<file path="src/rtl/prod_acc_pkg.sv">
// ============================================================================
// Module      : prod_acc_pkg
// Description : Shared types and default widths for the product accumulator.
// Revision    : 1.0 - initial release
// ============================================================================
`default_nettype none

package prod_acc_pkg;

    localparam int PROD_W = 16;
    localparam int CNT_W  = 8;
    localparam int ACC_W  = 24;

    typedef enum logic [0:0] {
        ACC = 1'b0,
        OUT = 1'b1
    } state_t;

endpackage

`default_nettype wire

</file>
<file path="src/rtl/prod_accumulator.sv">
// ============================================================================
// Module      : prod_accumulator
// Description : Sums a multiplier product stream per group and presents the
//               group sum, term count and overflow flag on a valid/ready port.
//               Optional MAX_TRACK_EN adds out_max, the largest product seen.
// Revision    : 1.0 - initial release
// ============================================================================
`default_nettype none

module prod_accumulator
    import prod_acc_pkg::*;
#(
    parameter int PROD_W = prod_acc_pkg::PROD_W,
    parameter int CNT_W  = prod_acc_pkg::CNT_W,
    parameter int ACC_W  = prod_acc_pkg::ACC_W
) (
    input  logic              clk,
    input  logic              rst,
    input  logic              in_valid,
    output logic              in_ready,
    input  logic [PROD_W-1:0] in_prod,
    input  logic              in_last,
    output logic              out_valid,
    input  logic              out_ready,
    output logic [ACC_W-1:0]  out_sum,
    output logic [CNT_W-1:0]  out_count,
    output logic              out_ovf
`ifdef MAX_TRACK_EN
    ,
    output logic [PROD_W-1:0] out_max
`endif
);

    state_t             r_state;
    state_t             w_state_next;

    logic [ACC_W-1:0]   r_acc;
    logic [CNT_W-1:0]   r_cnt;
    logic               r_ovf;
    logic [ACC_W-1:0]   r_sum;
    logic [CNT_W-1:0]   r_count;
    logic               r_ovf_out;

    logic               w_accept;
    logic               w_cnt_max;
    logic [CNT_W-1:0]   w_cnt_sat;
    logic [ACC_W-1:0]   w_acc_sum;
    logic               w_ovf_next;

    assign w_accept   = in_valid && (r_state == ACC);
    assign w_cnt_max  = &r_cnt;
    assign w_cnt_sat  = w_cnt_max ? r_cnt : (r_cnt + CNT_W'(1));
    assign w_acc_sum  = r_acc + ACC_W'(in_prod);
    // A term arriving while the counter is pinned is one the count cannot represent.
    assign w_ovf_next = r_ovf | w_cnt_max;

    always_ff @(posedge clk) begin
        if (rst) begin
            r_state <= ACC;
        end else begin
            r_state <= w_state_next;
        end
    end

    always_comb begin
        w_state_next = r_state;
        case (r_state)
            ACC:     if (w_accept && in_last) w_state_next = OUT;
            OUT:     if (out_ready)           w_state_next = ACC;
            default:                          w_state_next = ACC;
        endcase
    end

    always_ff @(posedge clk) begin
        if (rst) begin
            r_acc     <= '0;
            r_cnt     <= '0;
            r_ovf     <= 1'b0;
            r_sum     <= '0;
            r_count   <= '0;
            r_ovf_out <= 1'b0;
        end else if (w_accept) begin
            if (in_last) begin
                r_sum     <= w_acc_sum;
                r_count   <= w_cnt_sat;
                r_ovf_out <= w_ovf_next;
                r_acc     <= '0;
                r_cnt     <= '0;
                r_ovf     <= 1'b0;
            end else begin
                r_acc     <= w_acc_sum;
                r_cnt     <= w_cnt_sat;
                r_ovf     <= w_ovf_next;
            end
        end
    end

`ifdef MAX_TRACK_EN
    logic [PROD_W-1:0]  r_max;
    logic [PROD_W-1:0]  r_max_out;
    logic [PROD_W-1:0]  w_max_next;

    assign w_max_next = (in_prod > r_max) ? in_prod : r_max;

    always_ff @(posedge clk) begin
        if (rst) begin
            r_max     <= '0;
            r_max_out <= '0;
        end else if (w_accept) begin
            if (in_last) begin
                r_max_out <= w_max_next;
                r_max     <= '0;
            end else begin
                r_max     <= w_max_next;
            end
        end
    end

    assign out_max = r_max_out;
`endif

    // Handshake flags come straight from the state register, so out_ready never reaches in_ready.
    assign in_ready  = (r_state == ACC);
    assign out_valid = (r_state == OUT);
    assign out_sum   = r_sum;
    assign out_count = r_count;
    assign out_ovf   = r_ovf_out;

endmodule

`default_nettype wire

</file>
<file path="config.mk">
export PLATFORM = asap7
export DESIGN_NAME = prod_accumulator
export DESIGN_NICKNAME = d
export VERILOG_FILES = /design/src/rtl/prod_acc_pkg.sv /design/src/rtl/prod_accumulator.sv
export SDC_FILE = /design/constraint.sdc
export NUM_CORES = 1
export LEC_CHECK = 0
export BUFFER_PORTS_ARGS = -buffer_cell BUFx2_ASAP7_75t_R
export CAP_MARGIN = 20
export CORE_MARGIN = 2
export CORE_UTILIZATION = 59
export CORNER = BC
export DETAILED_ROUTE_END_ITERATION = 7
export PLACE_DENSITY = 0.82
export SETUP_SLACK_MARGIN = 20.0
export SYNTH_ARGS = -nofsm -noshare
export SYNTH_HDL_FRONTEND = slang
export SYNTH_SLANG_ARGS = --single-unit
</file>
<file path="constraint.sdc">
# times in ps, capacitances in fF
create_clock -name clk -period 350 [get_ports clk]
set_input_delay 35 -clock clk [delete_from_list [all_inputs] [get_ports clk]]
set_output_delay 35 -clock clk [all_outputs]
set_load 2 [all_outputs]
</file>
# After elaboration in Yosys (flattened, before gate mapping)
# Index checks and enable logic that the tools add are counted.
# word_totals
romBits,0
regBits,67
out_inout_bits,35
n_memories,0
in_bits,21
mem_bits_rw,0
latchBits,0
word_cells,22
# op_classes
n_mux,7
n_reduce_logical,4
div_mod_pow,0
bitwise,2
n_eq_ne,0
mul,0
n_lt_le_gt_ge,0
n_shift,0
add_sub_neg,2
# ops
op,n
24-bit by 16-bit adder with 24-bit output,1
24-bit 2-to-1 mux,1
8-bit 2-to-1 mux,2
8-bit by 1-bit adder with 8-bit output (second input constant),1
8-bit AND reduction,1
1-bit 2-to-1 mux,3
1-bit logical AND,2
1-bit case mux with 2 select lines,1
2-bit AND reduction,1
1-bit NOT,1
1-bit bitwise OR,1

# Depth between registers and ports, before layout
# Gate-level depths: netlist of run 1.
# logic_depth
ltp_word,5
depth_mapped,11
mapped_depth_nobuf,11

# Worst setup path after synthesis of run 1
# OpenSTA, ideal clock, no wires.
# synth_timing
kind,register -> register
start,reg r_acc[0]
end,reg r_acc[12]
n_path_buf,0
arrival_ps,254.5
path_stages_with_launch,12
setup_slack_ps,80.3
period_less_slack_ps,269.7
path_cell_list,DFFHQNx1 -> INVx1 -> AND2x2 -> FAx1 -> INVx1 -> MAJx2 -> MAJx2 -> AO21x1 -> AO21x1 -> XOR2x2 -> AND3x1 -> OA31x2
# synth_between
elab_chain_cells,2
# synth_rtl
element,line,source
start: declaration,prod_accumulator.sv:37,logic [ACC_W-1:0] r_acc;
start signal: assignment,prod_accumulator.sv:91,r_acc <= w_acc_sum;
24-bit by 16-bit adder with 24-bit output,prod_accumulator.sv:53,assign w_acc_sum = r_acc + ACC_W'(in_prod);
24-bit 2-to-1 mux,prod_accumulator.sv:83,if (in_last) begin
# Every way passes these cells.
# A chain may end at the register's enable or synchronous reset.

# Worst setup path in the final report of run 1
# layout_timing
start,reg r_acc[0]
end,reg r_sum[16] (netlist: out_sum[16])
# layout_between
elab_chain_cells,1
# layout_rtl
element,line,source
24-bit by 16-bit adder with 24-bit output,prod_accumulator.sv:53,
end signal: assignment,prod_accumulator.sv:84,r_sum <= w_acc_sum;
end: declaration,prod_accumulator.sv:40,logic [ACC_W-1:0] r_sum;
# Every way passes these cells.

==> reports/summary.txt, run 1 <==
Hold Crit Depth - 4
Netlist cell types - 43
Final core utilization - 66.9%
Cell Int Power - 0.000467 W
Die Y - 14.2 um
Rel. slew slack - 65.1%
Gr ovfl total - 0
Synth async-reset ratio - 0%
Mapped Area - 61.4 um^2
Initial DRC count - 89
Slowest cell delay on critical path - 46 ps
Leading cell type in the layout, fill and taps excluded - INVx1
Worst Tran Pin Value - 112 ps
CTS Buffer Depth - 2
Post-Syn Nets - 505
Num Clock Sinks - 67
Pwr/cell area - 10000 nW/um^2
Synth area leaders - DFFHQNx1 (32%), OAI22x1 (9.0%), XNOR2x2 (8.4%), INVx1 (5.3%), AND2x2 (4.4%)
Crit path cell chain - INVx1 -> AND2x2 -> FAx1 -> INVx1 -> MAJx2 -> MAJx2 -> AO21x1 -> AO21x1 -> AOI21x1 -> XNOR2x2 -> OAI22x1
Reg2reg end - out_sum[16]$_SDFFE_PP0P_
Setup_tns - 0 ps
Peak Freq - 3510 MHz
DRT Pass-1 Iters - 4
Setup crit start kind - flip-flop
Routed vias - 4362
Global-route wire length before repair - 1940 um
RePlAce Congestion - 0.590
Io pins - 56
Vias in the first global route - 4107
Share of cells above drive strength 1 - 38.1%
Initial Util - 60.6%
Final hold violation count - 0
Switching Fraction - 31.2%
Clock Latency Late Sink - 47 ps
Simple-Gate Fraction of Synth Area - 18.9%
Sequential fraction of the synthesis area - 31.8%
Reg2reg setup slack - 65 ps
Sequential Power Share - 47.7%
Clk pwr share - 28.0%
Period utilization - 81.5%
Antenna cell count - 0
Leakage power - 43.7 nW
Per-cell routed wire length - 1.95 um
Antenna Nets Post-Route - 0
Post-CTS setup buffer count - 0
CP max stage cell - DFFHQNx1
Min Tclk post-route - 285 ps
Area share of fa/ha/maj cells after synthesis - 1.61%
Drt total wl - 1190 um
Largest net degree at the start of global routing - 26
Yosys top cell area share - 31.8%
Worst setup path class - reg -> reg
CTS tree - built
Post-layout net count - 554
Hold_sp - out_ready
XOR/XNOR share of the synthesized area - 10.5%
Num CTS Buffers - 9
RSZ-0062 raised after global routing - false
Syn Inst Count - 483
# port buffers - 55
GRT Overall Usage - 7.37%
Post-DP HPWL - 910 um
Cell Rows - 37
Max VDD drop - 3.42 mV
Post-Syn Area per Cell - 0.127 um^2
Psw - 0.000212 W
Combinational share of power - 24.3%
Post-synthesis compound-gate area fraction - 29.0%
Clk slew on worst S/H paths - 26 ps
Largest family of logic cells by synthesized area - compound AO/OA/AOI/OAI gates
CTS Root Cell - BUFx2
Most frequent cells in the layout - INVx1 (74), DFFHQNx1 (67), BUFx2 (66), OAI22x1 (38), XNOR2x2 (32)
Arrival time worst endpoint - 320 ps
Top_reg_cell synth - DFFHQNx1
Fin. max-slew vios - 0
Crit-path max FO - 6
Status - finished, final reports clean
Max-cap check violation count - 0
Nature of the critical path endpoint - flip-flop
FF+latch count, synth - 67
Vias per cell - 7.15
Die footprint - 202 um^2
Yosys warnings - 1
Final Setup Violations - 0
Reg2reg path depth - 11
Die width - 14.2 um
Hold endpoint - out_valid$_SDFF_PP0_
Worst r2r src - r_acc[0]$_SDFFE_PP0P_
Setup Skew - 3.94 ps
CP required - 384 ps
Class of the worst hold path - in -> reg
Post-route DRC - 0
Top cell type by total area after synthesis - DFFHQNx1
Worst Setup SP - r_acc[0]$_SDFFE_PP0P_
H-tree Lvls - 3
Core area - 101 um^2
Area Growth Syn to Fin - 10.4%
-- logic make-up (layout without fill, tap and decap cells) --
kind of cell	after synthesis	count (layout)
buffers and inverters	98	151
AND/OR/NAND/NOR	127	127
XOR/XNOR	40	40
adder cells (fa/ha/maj)	7	7
AO/OA/AOI/OAI	144	144
flip-flops	67	67
-- timing repair --
action,4_1_cts,5_1_grt
gates resized for setup,0,0
hold buffers,1,0
endpoints found under the hold margin,1,0
-- routing by layer --
| layer | vias up | routed length [um] | track usage (%) |
|---|---|---|---|
| M1 | 1756 | - | - |
| M6 | 0 | 0 | 0 |
| M4 | 48 | 112 | 2.36 |
| M7 | - | 0 | 0 |
| M5 | 0 | 44 | 2.70 |
| M2 | 2330 | 427 | 15.2 |
| M3 | 228 | 607 | 15.4 |
-- worst max path at each step --
stage,to
4_1_cts,out_sum[16]$_SDFFE_PP0P_
3_3_place_gp,r_acc[12]$_SDFFE_PP0P_
6_report,out_sum[16]$_SDFFE_PP0P_
2_1_floorplan,r_acc[12]$_SDFFE_PP0P_
3_5_place_dp,r_acc[12]$_SDFFE_PP0P_
5_1_grt,out_sum[16]$_SDFFE_PP0P_
-- cell type report --
type,instances,area (um^2)
fillers,524,33.6
clock inverters,3,0.248
flip-flops and latches,67,19.5
inverters,76,3.38
multi-input cells,318,36.9
well taps,74,2.16
repair buffers,60,4.43
clock buffers,12,1.20
-- sequential cells by signal, summed over array words and instances, names as in the netlist --
register   cells
out_count      8
out_ovf        1
out_sum       24
out_valid      1
r_acc         24
r_cnt          8
r_ovf          1
-- Yosys cell counts, types with 7 or more instances --
library cell and count:
OA211x2 11, OR3x1 25, XNOR2x2 32, AO21x1 26, NAND2x1 9, DFFHQNx1 67, XOR2x2 7, AOI21x1 9
OAI21x1 13, INVx1 74, AND3x1 14, NOR2x1 22, OA21x2 19, OR2x2 10, BUFx2 21, AND2x2 31
OAI22x1 38
-- worst max-delay path: cells and delay by family, from the launching register on --
family	cells	cell delay, ps
compound gates	4	87
flops	1	46
buf+inv	2	24
xor+xnor	1	30
simple gates	1	19
fa+ha+maj	3	65
-- power by group through the flow --
| stage | logic, W | clock network, W | registers (W) |
|---|---|---|---|
| 2_1_floorplan | 0.000145 | 0 | 0.000329 |
| 3_3_place_gp | 0.000163 | 0 | 0.000335 |
| 3_5_place_dp | 0.000164 | 0 | 0.000336 |
| 4_1_cts | 0.000165 | 0.000191 | 0.000324 |
| 5_1_grt | 0.000172 | 0.000202 | 0.000325 |
| 6_report | 0.000165 | 0.000190 | 0.000324 |
-- stage by stage --
stage | total power, W | instances | instance area [um^2] | hold WS, ps | setup slack (ps)
6_report | 0.000679 | 610 | 67.9 | 11.8 | 64.8
3_5_place_dp | 0.000500 | 594 | 66.3 | 35.0 | 65.7
5_1_grt | 0.000699 | 610 | 67.9 | 8.32 | 55.5
3_3_place_gp | 0.000498 | 594 | 66.3 | 34.8 | 72.6
4_1_cts | 0.000680 | 610 | 67.9 | 9.54 | 64.1
2_1_floorplan | 0.000475 | 483 | 61.4 | 34.0 | 80.3
(Power assumes the default switching activity.)
==> inputs of run 2 (changes only) <==
clock period = 263 ps   (was 350 ps; I/O delays follow)
==> run 2 against run 1 <==
Effect of this change: design area increased by 5.2%; combinational power increased by 49%; worst setup slack got worse by 60 ps; critical endpoint is now r_acc[18]$_SDFFE_PP0P_; largest power group unchanged.
==> reports/summary.txt, run 2 (synthesized netlist as in run 1, its figures left out) <==
Arrival time worst endpoint - 297 ps
CTS Root Cell - BUFx2
Psw - 0.000288 W
# port buffers - 55
Setup Skew - 3.57 ps
Initial Util - 60.6%
Class of the worst hold path - in -> reg
Initial DRC count - 86
Hold endpoint - out_sum[0]$_SDFFE_PP0P_
Cell Int Power - 0.000684 W
Combinational share of power - 25.3%
Io pins - 56
Min Tclk post-route - 258 ps
CP required - 301 ps
Core area - 101 um^2
Max VDD drop - 6.35 mV
Num CTS Buffers - 9
Area Growth Syn to Fin - 16.2%
Final hold violation count - 0
GRT Overall Usage - 7.58%
Status - finished, final reports clean
Setup crit start kind - flip-flop
Reg2reg end - r_acc[18]$_SDFFE_PP0P_
RePlAce Congestion - 0.581
Rel. slew slack - 66.8%
Reg2reg path depth - 11
Cell area after placement - 67.6 um^2
Period utilization - 98.2%
Filler instances - 534
Leakage power - 48.1 nW
Reg2reg setup slack - 5 ps
CTS Buffer Depth - 2
Peak Freq - 3870 MHz
DRT Pass-1 Iters - 5
Antenna Nets Post-Route - 0
Routed vias - 4602
Share of cells above drive strength 1 - 42.0%
Worst setup path class - reg -> reg
Switching Fraction - 29.6%
Die width - 14.2 um
Vias in the first global route - 4314
Per-cell routed wire length - 1.97 um
Worst slack at placement - 1.05 ps
Clk slew on worst S/H paths - 25 ps
Largest net degree at the start of global routing - 22
Clk pwr share - 31.1%
Post-layout net count - 584
Leading cell type in the layout, fill and taps excluded - INVx1
Worst hold slack - 5.43 ps
Antenna cell count - 0
Most frequent cells in the layout - INVx1 (74), BUFx2 (67), DFFHQNx1 (67), OAI22x1 (38), XNOR2x2 (32)
Hold Crit Depth - 3
Placed insts - 607
Pwr/cell area - 13600 nW/um^2
Num Clock Sinks - 67
Post-route setup slack - 4.85 ps
Nature of the critical path endpoint - flip-flop
Post-route DRC - 0
Post-DP HPWL - 946 um
Gr ovfl total - 0
Finished Cell Area - 71.4 um^2
Hold_sp - in_prod[0]
Drt total wl - 1260 um
Final core utilization - 70.4%
H-tree Lvls - 3
Fin. max-slew vios - 0
RSZ-0062 raised after global routing - true
Die footprint - 202 um^2
Final Setup Violations - 0
Max-cap check violation count - 0
Worst r2r src - r_acc[0]$_SDFFE_PP0P_
Global-route wire length before repair - 2000 um
Filler-free cell count of the finished design - 641
Worst Tran Pin Value - 106 ps
Sequential Power Share - 43.6%
Cell Rows - 37
Vias per cell - 7.18
Clock Latency Late Sink - 47 ps
Crit-path max FO - 5
Die Y - 14.2 um
CTS tree - built
==> run 2: cell types whose count changed in the layout (fill, tap and decap cells not counted), sizes merged <==
cell and change:
BUF +33, INV -2
==> run 2: final cells by class <==
cell class | instances | area [um^2] | share of cell area (%)
well taps | 74 | 2.16 | 3.02
clock buffers | 15 | 1.75 | 2.45
clock inverters | 1 | 0.102 | 0.143
repair buffers | 90 | 7.33 | 10.3
inverters | 76 | 3.38 | 4.74
flip-flops and latches | 67 | 19.5 | 27.4
multi-input cells | 318 | 37.1 | 52.0
==> run 2: layer usage <==
metal | track usage [%] | up-vias | wire length, um
M7 | 0 | - | 0
M4 | 2.36 | 53 | 116
M6 | 0 | 0 | 0
M5 | 2.42 | 0 | 45
M3 | 16.0 | 252 | 645
M1 | - | 1816 | -
M2 | 15.9 | 2481 | 452
==> run 2: timing repair <==
item | 4_1_cts | 5_1_grt
pin swaps | 16 | 33
endpoints found under the hold margin | 1 | 1
setup buffers | 9 | 7
hold buffers | 1 | 1
gates resized for setup | 0 | 7
setup endpoints to repair | 16 | 28
==> run 2: critical path, stage by stage, from the launching register on <==
cell and delay, ps:
DFFHQNx1 43, INVx1 9, AND2x2 18, FAx1 20, INVx1 10, MAJx2 20
MAJx2 22, AO32x1 27, AOI211x1 21, OAI21x1 18, OR4x1 30, NAND2x1 10
==> run 2: power groups by stage <==
stage | logic, W | clock network (W) | registers [W]
finish | 0.000246 | 0.000302 | 0.000424
global route | 0.000255 | 0.000320 | 0.000426
CTS | 0.000240 | 0.000304 | 0.000424
detailed placement | 0.000235 | 0 | 0.000440
global placement | 0.000233 | 0 | 0.000439
floorplan | 0.000194 | 0 | 0.000438
==> run 2: stage by stage <==
step                      total power [W]  TNS [ps]
final                            0.000972         0
after global routing              0.00100     -10.8
after CTS                        0.000969         0
after detailed placement         0.000675         0
after global placement           0.000673         0
after floorplan                  0.000632         0
==> run 2: how the worst max path moves through the flow <==
stage / start / to / slack [ps] / cells past startpoint
detailed placement: r_acc[0]$_SDFFE_PP0P_ / r_acc[12]$_SDFFE_PP0P_ / 1 / 11
global route: r_acc[0]$_SDFFE_PP0P_ / r_acc[18]$_SDFFE_PP0P_ / -5 / 11
finish: r_acc[0]$_SDFFE_PP0P_ / r_acc[18]$_SDFFE_PP0P_ / 5 / 11
global placement: r_acc[0]$_SDFFE_PP0P_ / r_acc[12]$_SDFFE_PP0P_ / 5 / 11
floorplan: r_acc[0]$_SDFFE_PP0P_ / r_acc[12]$_SDFFE_PP0P_ / 0.7 / 11
CTS: r_acc[0]$_SDFFE_PP0P_ / out_sum[18]$_SDFFE_PP0P_ / 6 / 11
